===== src/rtl/fetch_pkg.sv =====
// Shared definitions for the instruction fetch unit: FSM state encoding and
// default datapath widths.
package fetch_pkg;

    localparam int unsigned DEFAULT_ADDR_W  = 8;
    localparam int unsigned DEFAULT_INSTR_W = 8;

    typedef enum logic [1:0] {
        S_IDLE  = 2'd0,
        S_FETCH = 2'd1,
        S_ISSUE = 2'd2,
        S_HALT  = 2'd3
    } fetch_state_e;

endpackage


===== src/rtl/fetch_unit_pc_next.sv =====
// Next-PC selection: priority mux (halt > jump > branch > sequential) plus a
// wrapping incrementer.
module pc_next
    import fetch_pkg::*;
#(
    parameter int unsigned ADDR_W = DEFAULT_ADDR_W
) (
    input  logic [ADDR_W-1:0] pc,
    input  logic              halt,
    input  logic              jump,
    input  logic [ADDR_W-1:0] jump_addr,
    input  logic              branch_taken,
    input  logic [ADDR_W-1:0] branch_addr,
    output logic [ADDR_W-1:0] pc_nxt
);

    logic [ADDR_W-1:0] pc_inc;

    // Carry out is dropped, so all-ones wraps to zero.
    assign pc_inc = pc + ADDR_W'(1);

    always_comb begin
        pc_nxt = pc_inc;
        if (halt) begin
            pc_nxt = pc;
        end else if (jump) begin
            pc_nxt = jump_addr;
        end else if (branch_taken) begin
            pc_nxt = branch_addr;
        end
    end

endmodule


===== src/rtl/fetch_unit.sv =====
// Instruction fetch unit: requests one instruction at pc, issues it until the
// consumer accepts, then redirects pc according to halt/jump/branch.
module fetch_unit
    import fetch_pkg::*;
#(
    parameter int unsigned           ADDR_W   = DEFAULT_ADDR_W,
    parameter int unsigned           INSTR_W  = DEFAULT_INSTR_W,
    parameter logic [ADDR_W-1:0]     RESET_PC = '0
) (
    input  logic               clk,
    input  logic               rst_n,
    input  logic               branch_taken,
    input  logic [ADDR_W-1:0]  branch_addr,
    input  logic               jump,
    input  logic [ADDR_W-1:0]  jump_addr,
    input  logic               halt,
    input  logic               stall,
    output logic               imem_req,
    output logic [ADDR_W-1:0]  imem_addr,
    input  logic               imem_ack,
    input  logic [INSTR_W-1:0] imem_rdata,
    output logic [INSTR_W-1:0] instr,
    output logic               instr_valid,
    output logic [ADDR_W-1:0]  pc,
    output logic               halted
);

    fetch_state_e       state_q, state_d;
    logic [ADDR_W-1:0]  pc_q, pc_d, pc_sel;
    logic [INSTR_W-1:0] instr_q, instr_d;

    pc_next #(
        .ADDR_W (ADDR_W)
    ) u_pc_next (
        .pc           (pc_q),
        .halt         (halt),
        .jump         (jump),
        .jump_addr    (jump_addr),
        .branch_taken (branch_taken),
        .branch_addr  (branch_addr),
        .pc_nxt       (pc_sel)
    );

    always_ff @(posedge clk or negedge rst_n) begin
        if (!rst_n) begin
            state_q <= S_IDLE;
            pc_q    <= RESET_PC;
            instr_q <= '0;
        end else begin
            state_q <= state_d;
            pc_q    <= pc_d;
            instr_q <= instr_d;
        end
    end

    // Outputs decode from the state register only, so reset clears them at once.
    always_comb begin
        state_d     = state_q;
        pc_d        = pc_q;
        instr_d     = instr_q;
        imem_req    = 1'b0;
        instr_valid = 1'b0;
        halted      = 1'b0;
        case (state_q)
            S_IDLE: begin
                state_d = S_FETCH;
            end
            S_FETCH: begin
                imem_req = 1'b1;
                if (imem_ack) begin
                    instr_d = imem_rdata;
                    state_d = S_ISSUE;
                end
            end
            S_ISSUE: begin
                instr_valid = 1'b1;
                if (!stall) begin
                    pc_d    = pc_sel;
                    state_d = halt ? S_HALT : S_FETCH;
                end
            end
            S_HALT: begin
                halted = 1'b1;
            end
            default: begin
                state_d = S_IDLE;
            end
        endcase
    end

    assign imem_addr = pc_q;
    assign pc        = pc_q;
    assign instr     = instr_q;

endmodule


===== config.mk =====
export PLATFORM = ihp-sg13g2
export DESIGN_NAME = fetch_unit
export DESIGN_NICKNAME = d
export VERILOG_FILES = /design/src/rtl/fetch_pkg.sv /design/src/rtl/fetch_unit_pc_next.sv /design/src/rtl/fetch_unit.sv
export SDC_FILE = /design/constraint.sdc
export NUM_CORES = 1
export LEC_CHECK = 0
export BUFFER_PORTS_ARGS = -buffer_cell sg13g2_buf_2
export CAP_MARGIN = 20
export CORE_MARGIN = 24
export CORE_UTILIZATION = 47
export DETAILED_ROUTE_END_ITERATION = 8
export MAX_ROUTING_LAYER = Metal4
export PLACE_DENSITY = 0.88
export SYNTH_ARGS = -nofsm -noshare
export SYNTH_HDL_FRONTEND = slang
export SYNTH_SLANG_ARGS = --single-unit
export TNS_END_PERCENT = 100

===== constraint.sdc =====
create_clock -name clk -period 1.3 [get_ports clk]
set_clock_uncertainty 0.1 [all_clocks]
set_input_delay 0.13 -clock clk [delete_from_list [all_inputs] [get_ports clk]]
set_output_delay 0.13 -clock clk [all_outputs]
set_load 0.02 [all_outputs]

==> results.json, run 1 <==
{
  "status": "completed",
  "cts_buffers": 5,
  "die_area_sq_mm": 0.01237,
  "final_cells": 177,
  "rsz0062_at_grt": "false",
  "setup_viol_count_final": 0,
  "grt_max_degree": 9,
  "drtIter0Drc": 80,
  "cp-startpoint": "stall",
  "routed_via_density": 5.525,
  "intPower_mw": 0.8457,
  "critical_path_class": "primary input to flip-flop",
  "wl_microns": 4790,
  "cp.required_ns": 1.28,
  "tns_ns": 0,
  "power.total_mw": 1.002,
  "rows": 16,
  "antenna_found_initial": 0,
  "yosysSeqAreaShare_pct": 46.91,
  "power.switching_mw": 0.1561,
  "drc": 0,
  "synth_cell_types": 26,
  "grt_pass1_wl_microns": 7344,
  "diodes": 0,
  "grt_pass1_vias": 1074,
  "slew_headroom_pct": 88.77,
  "arrival_ns": 1.20,
  "clock.fmax_mhz": 815.8,
  "grt_usage_pct": 7.715,
  "p_leak_nw": 100.4,
  "start_util_pct": 49.43,
  "vias": 978,
  "critPathCaptureType": "flip-flop",
  "drv_fanout": 0,
  "fillers": 212,
  "min_period_ns": 1.226,
  "htree_levels": 2,
  "min_from": "imem_rdata[0]",
  "clockPowerShare_pct": 20.0,
  "nNetsFinal": 208,
  "peakVddDrop_mv": 3.226,
  "port_buffers": 57,
  "die_y_microns": 111.2,
  "design_area_sq_mm": 0.002393,
  "core_area_sq_mm": 0.003803,
  "p_per_area_mw_per_mm2": 418.6,
  "tritoncts": "done",
  "max_cap_viol_count": 0,
  "syn_to_final_growth_pct": 27.32,
  "timing.rr.start": "imem_addr[0]",
  "io_pins": 58,
  "cp_max_fo": 6,
  "wl_per_cell_microns": 27.06,
  "grt_overflow_total": 0,
  "hold_violations": 0,
  "pwr-share-seq_pct": 72.5,
  "dr.pass1.iters": 4,
  "yosys_register_bits": 18,
  "clock_latency_ns": 0.19,
  "hold_class": "primary input to flip-flop",
  "cts.sinks": 18,
  "drive_gt1_share_pct": 37.29,
  "post-route-period-util_pct": 94.29,
  "syn_inst": 117,
  "drtAntennaViolNets": 0,
  "synth_nets": 148,
  "synth_warnings": 1,
  "placed_cells": 169,
  "startpoint_type": "primary input",
  "die_w_microns": 111.2,
  "synth_area_per_cell_sq_um": 16.07,
  "post-cts-setup-buffers": 0,
  "post-dp-hpwl_microns": 4027,
  "p_comb_share_pct": 7.5,
  "root_buffer": "buf_2",
  "cts_buffer_depth": 2,
  "gp_congestion": 0.7058,
  "place_area_sq_mm": 0.002319,
  "swShare_pct": 15.58,
  "clkTransAtPathRegs_ns": 0.05,
  "netlist_area_sq_mm": 0.001880,
  "slew_violations": 0,
  "num_tap_cells": 0,
  "worstMarginPinSlew_ns": 0.2815
}
-- per-layer routing --
metal / track usage [%] / routed length (microns) / share of wire, % / vias to the layer above
Metal1: - / - / - / 528
Metal3: 9.383 / 2367 / 49 / 11
Metal4: 0.07713 / 60 / 1.3 / 0
Metal2: 13.15 / 2363 / 49 / 439
Metal5: - / 0 / 0 / -
-- Yosys cell counts --
master	count	area [sq um]
inv_1	7	38.10
nor2_1	10	72.58
nand2_2	1	10.89
and4_1	1	14.52
nor3_1	2	18.14
o21ai_1	11	99.79
or2_1	1	9.072
nor2_2	1	10.89
nand4_1	1	10.89
a22oi_1	4	43.39
a221oi_1	1	14.52
nand2_1	5	36.29
buf_8	2	47.17
nand3_1	1	9.072
buf_1	8	58.06
nor2b_1	2	18.14
mux2_1	9	163.3
dfrbpq_1	18	881.8
a21o_1	5	63.50
buf_4	1	14.52
nor2b_2	1	12.70
and2_1	4	36.29
buf_2	1	9.072
nand2b_1	5	45.36
a21oi_1	14	127.0
xnor2_1	1	14.52
-- sequential cells by signal, summed over array words and instances (netlist names) --
register / cells
state_q: 2
imem_addr: 8
instr: 8
-- kinds of logic (layout without fill, tap and decap cells) --
group / count (synthesis) / count (layout) / share of synthesized area, %
and+or+nand+nor: 35 / 35 / 16.22
buffers and inverters: 19 / 79 / 8.881
AOI/OAI and AO/OA: 35 / 35 / 18.53
DFF: 18 / 18 / 46.91
xor gates and xnor gates: 1 / 1 / 0.7723
muxes: 9 / 9 / 8.688
-- worst max-delay path, stage by stage --
cell           delay (ns)
dlygate4sd3_1        0.37
buf_2                0.08
nor2_1               0.15
and2_2               0.20
mux2_1               0.17
a21o_1               0.10
-- cell usage in the layout (no fill, tap or decap), drive strengths merged --
cell	instances
buf	69
dfrbpq	18
a21oi	14
o21ai	11
nor2	11
inv	9
mux2	9
nand2	6
nand2b	5
a21o	5
a22oi	4
and2	4
nor2b	3
nor3	2
nand4	1
nand3	1
and4	1
xnor2	1
or2	1
a221oi	1
dlygate4sd3	1
-- power groups by stage --
stage	registers, mW	logic (mW)	clock network [mW]
finish	0.726	0.0751	0.201
global route	0.724	0.0828	0.231
CTS	0.726	0.0746	0.208
detailed placement	0.738	0.0725	0
global placement	0.738	0.0698	0
floorplan	0.738	0.0320	0
-- layout make-up --
type | instances | area (sq um) | share of cell area, %
clock buffer | 5 | 45.36 | 1.895
clock inverter | 2 | 10.89 | 0.4549
inverter | 7 | 38.10 | 1.592
sequential | 18 | 881.8 | 36.85
multi-input combinational | 80 | 832.8 | 34.80
timing repair buffer | 65 | 584.2 | 24.41
-- through the flow --
stage	utilization, %	hold slack, ns	setup WS [ns]
after CTS	62.88	0.02676	0.07152
final	62.93	0.03436	0.07419
after detailed placement	60.97	0.1814	0.1985
after floorplan	-	0.1049	0.2235
after global routing	62.93	0.01403	0.01489
after global placement	60.97	0.1796	0.2531
-- final timing paths --
path                                 to  slack (ns)  cells past startpoint
max                        imem_addr[5]        0.07                      6
min in group asynchronous      instr[2]        0.07                      1
min                            instr[0]        0.03                      2
max reg2reg                imem_addr[7]        0.19                      4
max in group asynchronous  imem_addr[7]        0.74                      2
min reg2reg                imem_addr[6]        0.22                      2
-- repair_timing --
action                                  in CTS  in global routing
hold buffers                                 1                  0
resized for setup                            0                  1
endpoints found under the hold margin        1                  0
endpoints found under the setup margin       0                  1
Note: power is estimated with default switching activity, not from simulation.
==> run 2: changes to the inputs <==
--- a/config.mk
+++ b/config.mk
@@ -8,10 +8,11 @@
 export BUFFER_PORTS_ARGS = -buffer_cell sg13g2_buf_2
 export CAP_MARGIN = 20
 export CORE_MARGIN = 24
-export CORE_UTILIZATION = 47
+export CORE_UTILIZATION = 48
+export CTS_BUF_LIST = sg13g2_buf_4 sg13g2_buf_8
 export DETAILED_ROUTE_END_ITERATION = 8
 export MAX_ROUTING_LAYER = Metal4
-export PLACE_DENSITY = 0.88
+export PLACE_DENSITY = 0.89
 export SYNTH_ARGS = -nofsm -noshare
 export SYNTH_HDL_FRONTEND = slang
 export SYNTH_SLANG_ARGS = --single-unit
==> constraint.sdc (replaced) <==
create_clock -name clk -period 1.17 [get_ports clk]
set_clock_uncertainty 0.1 [all_clocks]
set_input_delay 0.117 -clock clk [delete_from_list [all_inputs] [get_ports clk]]
set_output_delay 0.117 -clock clk [all_outputs]
set_load 0.02 [all_outputs]
==> run 2 against run 1 <==
  * First-iteration DRC count fell by 18%
  * Non-clock buffer count rose by 6
  * Hold slack lost 0.012 ns
  * Cell count rose by 3.4%
  * Register-to-register slack got worse by 0.06 ns
  * Sequential share of layout area fell by 1.2 points
  * Setup slack lost 0.0035 ns
==> results.json, run 2 (same netlist as run 1, synthesis figures left out) <==
{
  "slew_violations": 0,
  "grt_pass1_wl_microns": 7696,
  "drive_gt1_share_pct": 38.80,
  "dr.pass1.iters": 4,
  "clkTransAtPathRegs_ns": 0.04,
  "p_per_area_mw_per_mm2": 482.5,
  "routed-wl-metal4_microns": 153,
  "cp.required_ns": 1.14,
  "wl_microns": 4935,
  "rsz0062_at_grt": "false",
  "max_cap_viol_count": 0,
  "num_tap_cells": 0,
  "startpoint_type": "primary input",
  "drt-metal2-wl_microns": 2920,
  "cts_buffers": 5,
  "wl_per_cell_microns": 26.97,
  "multiInputGateArea_sq_um": 832.8,
  "rows": 15,
  "post-dp-hpwl_microns": 4134,
  "die_area_sq_mm": 0.01223,
  "drv_fanout": 0,
  "fillers": 182,
  "io_pins": 58,
  "grt_usage_pct": 7.983,
  "hold_violations": 0,
  "die_w_microns": 110.6,
  "critPathCaptureType": "flip-flop",
  "die_y_microns": 110.6,
  "setup_viol_count_final": 0,
  "wl_metal3_microns": 1861,
  "gp_congestion": 0.6695,
  "peakVddDrop_mv": 5.676,
  "drtIter0Drc": 66,
  "slew_headroom_pct": 91.91,
  "cts_buffer_depth": 2,
  "layout_commonest_cell": "buf_2",
  "htree_levels": 2,
  "post-route-period-util_pct": 93.95,
  "grt_max_degree": 9,
  "nNetsFinal": 214,
  "vias": 1047,
  "tns_ns": 0,
  "status": "completed",
  "syn_to_final_growth_pct": 31.85,
  "start_util_pct": 53.13,
  "seqCellArea_sq_um": 883.6,
  "cts.sinks": 18,
  "clock.fmax_mhz": 909.7,
  "antenna_found_initial": 0,
  "core_area_sq_mm": 0.003538,
  "root_buffer": "buf_4",
  "tritoncts": "done",
  "drtAntennaViolNets": 0,
  "cp_max_fo": 6,
  "hold_class": "primary input to flip-flop",
  "grt_pass1_vias": 1118,
  "diodes": 0,
  "critical_path_class": "primary input to flip-flop",
  "grt_overflow_total": 0,
  "routed_via_density": 5.721,
  "clock_latency_ns": 0.18,
  "port_buffers": 57,
  "min_period_ns": 1.099,
  "arrival_ns": 1.07,
  "worstMarginPinSlew_ns": 0.2028,
  "layout_common_cells": "60 x buf_2, 17 x dfrbpq_1, 14 x a21oi_1",
  "p_leak_nw": 81.87,
  "fin_ws_ns": 0.07073,
  "drc": 0,
  "dp_slack_ns": 0.1327
}
==> run 2: critical path, cell delays in order <==
cell and delay, ns:
dlygate4sd3_1 0.36, buf_2 0.08, nor2_1 0.08, buf_2 0.11, nand2_2 0.09, nor3_1 0.11
a21o_1 0.12
==> run 2: stage by stage <==
| stage | util (%) | power (mW) | instances | hold slack, ns | cell area (sq um) |
|---|---|---|---|---|---|
| final | 70.05 | 1.196 | 183 | 0.02273 | 2478 |
| after global routing | 70.05 | 1.230 | 183 | 0.02036 | 2478 |
| after detailed placement | 66.77 | 0.9024 | 174 | 0.1712 | 2362 |
| after floorplan | - | 0.8558 | 117 | 0.09191 | 1880 |
| after global placement | 66.77 | 0.8994 | 174 | 0.1640 | 2362 |
| after CTS | 69.59 | 1.197 | 182 | 0.01990 | 2462 |
==> run 2: cell type report <==
cell class                 instances  share of cell area, %
clock inverter                     2                 0.4392
clock buffer                       5                  2.928
inverter                           7                  1.537
multi-input combinational         80                  33.60
sequential                        18                  35.65
timing repair buffer              71                  25.84
==> run 2: power by group <==
part / total [mW] / internal [mW] / switching [mW]
clock: 0.299 / 0.162 / 0.137
combinational: 0.0860 / 0.0449 / 0.0411
sequential: 0.811 / 0.811 / 0
==> run 2: worst paths after layout <==
check,slack (ns),from,to,cells past startpoint
max,0.07,stall,imem_addr[5],7
min,0.02,imem_rdata[1],instr[1],2
max reg2reg,0.13,imem_addr[2],imem_addr[6],5
min reg2reg,0.22,instr[5],instr[5],1
max in group asynchronous,0.61,rst_n,imem_addr[1],2
min in group asynchronous,0.08,rst_n,instr[0],1
==> run 2: layer usage <==
layer	GRT usage, %	up-vias	share of wire (%)
Metal5	-	-	0
Metal4	0.3840	0	3.1
Metal3	7.977	30	38
Metal2	15.59	476	59
Metal1	-	541	-
==> run 2: repair_timing <==
action / 4_1_cts / 5_1_grt
hold buffers: 1 / 0
endpoints found under the hold margin: 1 / 0
setup buffers: 0 / 1
resized for setup: 0 / 5
setup endpoints to repair: 0 / 5
==> run 3: changes to the inputs <==
--- a/config.mk
+++ b/config.mk
@@ -5,7 +5,7 @@
 export SDC_FILE = /design/constraint.sdc
 export NUM_CORES = 1
 export LEC_CHECK = 0
-export BUFFER_PORTS_ARGS = -buffer_cell sg13g2_buf_2
+export BUFFER_PORTS_ARGS = -buffer_cell sg13g2_buf_4
 export CAP_MARGIN = 20
 export CORE_MARGIN = 24
 export CORE_UTILIZATION = 48
==> run 3 against run 2 <==
  * Setup slack improved by 0.0078 ns
  * Via count rose by 0.86%
  * Critical path depth fell by 2
  * Clock power rose by 3%
  * Clock-buffer cell count did not move
  * Combinational power rose by 24%
  * First-iteration DRC count rose by 32%
  * Utilization rose by 9.2 points
  * Die area did not move
  * Power rose by 2.3%
  * Sequential power barely moved
  * Highest routed layer unchanged
==> results.json, run 3 (same netlist as run 1, synthesis figures left out) <==
{
  "slew_headroom_pct": 90.47,
  "power.switching_mw": 0.1853,
  "wl_per_cell_microns": 28.04,
  "layout_common_cells": "64 x buf_4, 18 x dfrbpq_1, 14 x a21oi_1",
  "tritoncts": "done",
  "wl_microns": 5188,
  "post-route-util_pct": 79.28,
  "port_buffers": 57,
  "post-dp-hpwl_microns": 4393,
  "drv_fanout": 0,
  "grt_max_degree": 9,
  "nNetsFinal": 216,
  "cts_buffers": 5,
  "dr.pass1.iters": 4,
  "cts_resized": 0,
  "vias": 1056,
  "design_area_sq_mm": 0.002805,
  "hold_class": "primary input to asynchronous set/reset pin",
  "min_period_ns": 1.092,
  "worstPathCellList": "nor2b_2 > and2_1 > buf_1 > a21oi_1 > a21o_1",
  "setup_viol_count_final": 0,
  "antenna_found_initial": 0,
  "cts.sinks": 18,
  "p_leak_nw": 72.36,
  "worstMarginPinSlew_ns": 0.2390,
  "max_cap_viol_count": 0,
  "rows": 15,
  "start_util_pct": 53.13,
  "hold_violations": 0,
  "clock_latency_ns": 0.19,
  "cts_buffer_depth": 2,
  "die_area_sq_mm": 0.01223,
  "timing.rr.start": "state_q[1]",
  "core_area_sq_mm": 0.003538,
  "placed_cells": 176,
  "slowest_stage": "dfrbpq_1",
  "num_tap_cells": 0,
  "drive_gt1_share_pct": 37.30,
  "arrival_ns": 1.07,
  "slew_violations": 0,
  "cp.required_ns": 1.15,
  "seqCellArea_sq_um": 881.8,
  "htree_levels": 2,
  "drc": 0,
  "drtAntennaViolNets": 0,
  "startpoint_type": "flip-flop",
  "critical_path_class": "flip-flop to flip-flop",
  "rsz0062_at_grt": "false",
  "die_w_microns": 110.6,
  "p_per_area_mw_per_mm2": 436.1,
  "grt_usage_pct": 8.471,
  "fillers": 143,
  "critPathMaxStageDelay_ns": 0.23,
  "tns_ns": 0,
  "drtIter0Drc": 87,
  "crit_path_end": "imem_addr[4]",
  "place_area_sq_mm": 0.002691,
  "layout_commonest_cell": "buf_4",
  "grt_overflow_total": 0,
  "routed_via_density": 5.708,
  "clock.fmax_mhz": 916.2,
  "swShare_pct": 15.15,
  "final_cells": 185,
  "reg2reg_to": "imem_addr[4]",
  "root_buffer": "buf_4",
  "critPathCaptureType": "flip-flop",
  "cp_max_fo": 5,
  "clkTransAtPathRegs_ns": 0.04,
  "grt_pass1_wl_microns": 8035,
  "p_comb_share_pct": 8.7,
  "pwr-share-seq_pct": 66.2,
  "post-route-period-util_pct": 93.29,
  "die_y_microns": 110.6,
  "peakVddDrop_mv": 2.304,
  "cp-startpoint": "state_q[1]",
  "grt_pass1_vias": 1146,
  "diodes": 0,
  "intPower_mw": 1.038,
  "multiInputGateArea_sq_um": 831.0,
  "reg2regPathDepth": 5,
  "status": "completed",
  "clockPowerShare_pct": 25.1,
  "gp_congestion": 0.6584,
  "r2r_slack_ns": 0.08,
  "io_pins": 58,
  "syn_to_final_growth_pct": 49.23
}
-- run 3: cell count changes in the layout (fill, tap and decap cells not counted), sizes merged --
cell and delta:
buf +2
-- run 3: worst max-delay path: cells and delay by family, from the launching register on --
family / cells / cell delay [ns]
AO/OA/AOI/OAI: 2 / 0.19
AND/OR/NAND/NOR: 2 / 0.31
flip-flops: 1 / 0.23
buffers and inverters: 1 / 0.16
-- run 3: power by group through the flow --
stage	Sequential (mW)	Clock, mW	Combinational, mW
4_1_cts	0.810	0.317	0.106
6_report	0.810	0.307	0.107
5_1_grt	0.809	0.339	0.115
2_1_floorplan	0.820	0	0.0356
3_5_place_dp	0.820	0	0.104
3_3_place_gp	0.820	0	0.102
-- run 3: how the worst min path moves through the flow --
stage	from	to	slack [ns]	cells past startpoint
6_report	rst_n	instr[2]	0.01	1
5_1_grt	rst_n	instr[2]	0.003	1
4_1_cts	rst_n	instr[2]	0.008	1
3_3_place_gp	stall	state_q[0]	0.17	2
3_5_place_dp	stall	state_q[0]	0.17	2
2_1_floorplan	stall	state_q[0]	0.09	1
-- run 3: cell type report --
cell class / count / share of cell area (%)
flip-flops and latches: 18 / 31.44
multi-input cells: 80 / 29.62
inverters: 7 / 1.358
clock buffers: 5 / 2.587
clock inverters: 2 / 0.3881
repair buffers: 73 / 34.61
-- run 3: metrics by stage --
stage | hold WS (ns) | power [mW] | setup WS [ns]
global placement | 0.1708 | 0.9212 | 0.1367
finish | 0.01237 | 1.223 | 0.07849
CTS | 0.007572 | 1.232 | 0.09135
detailed placement | 0.1725 | 0.9235 | 0.09835
floorplan | 0.09191 | 0.8558 | 0.09353
global route | 0.003380 | 1.263 | 0.01771
-- run 3: layer usage --
metal   vias up  track usage (%)  wire length [microns]
Metal5        -                -                      0
Metal2      493            16.90                   3168
Metal1      545                -                      -
Metal3       18            8.358                   1941
Metal4        0           0.1920                     78
-- run 3: what timing repair did --
item,CTS,global route
endpoints found under the hold margin,1,0
setup buffers,0,1
hold buffers,1,0
endpoints found under the setup margin,0,2
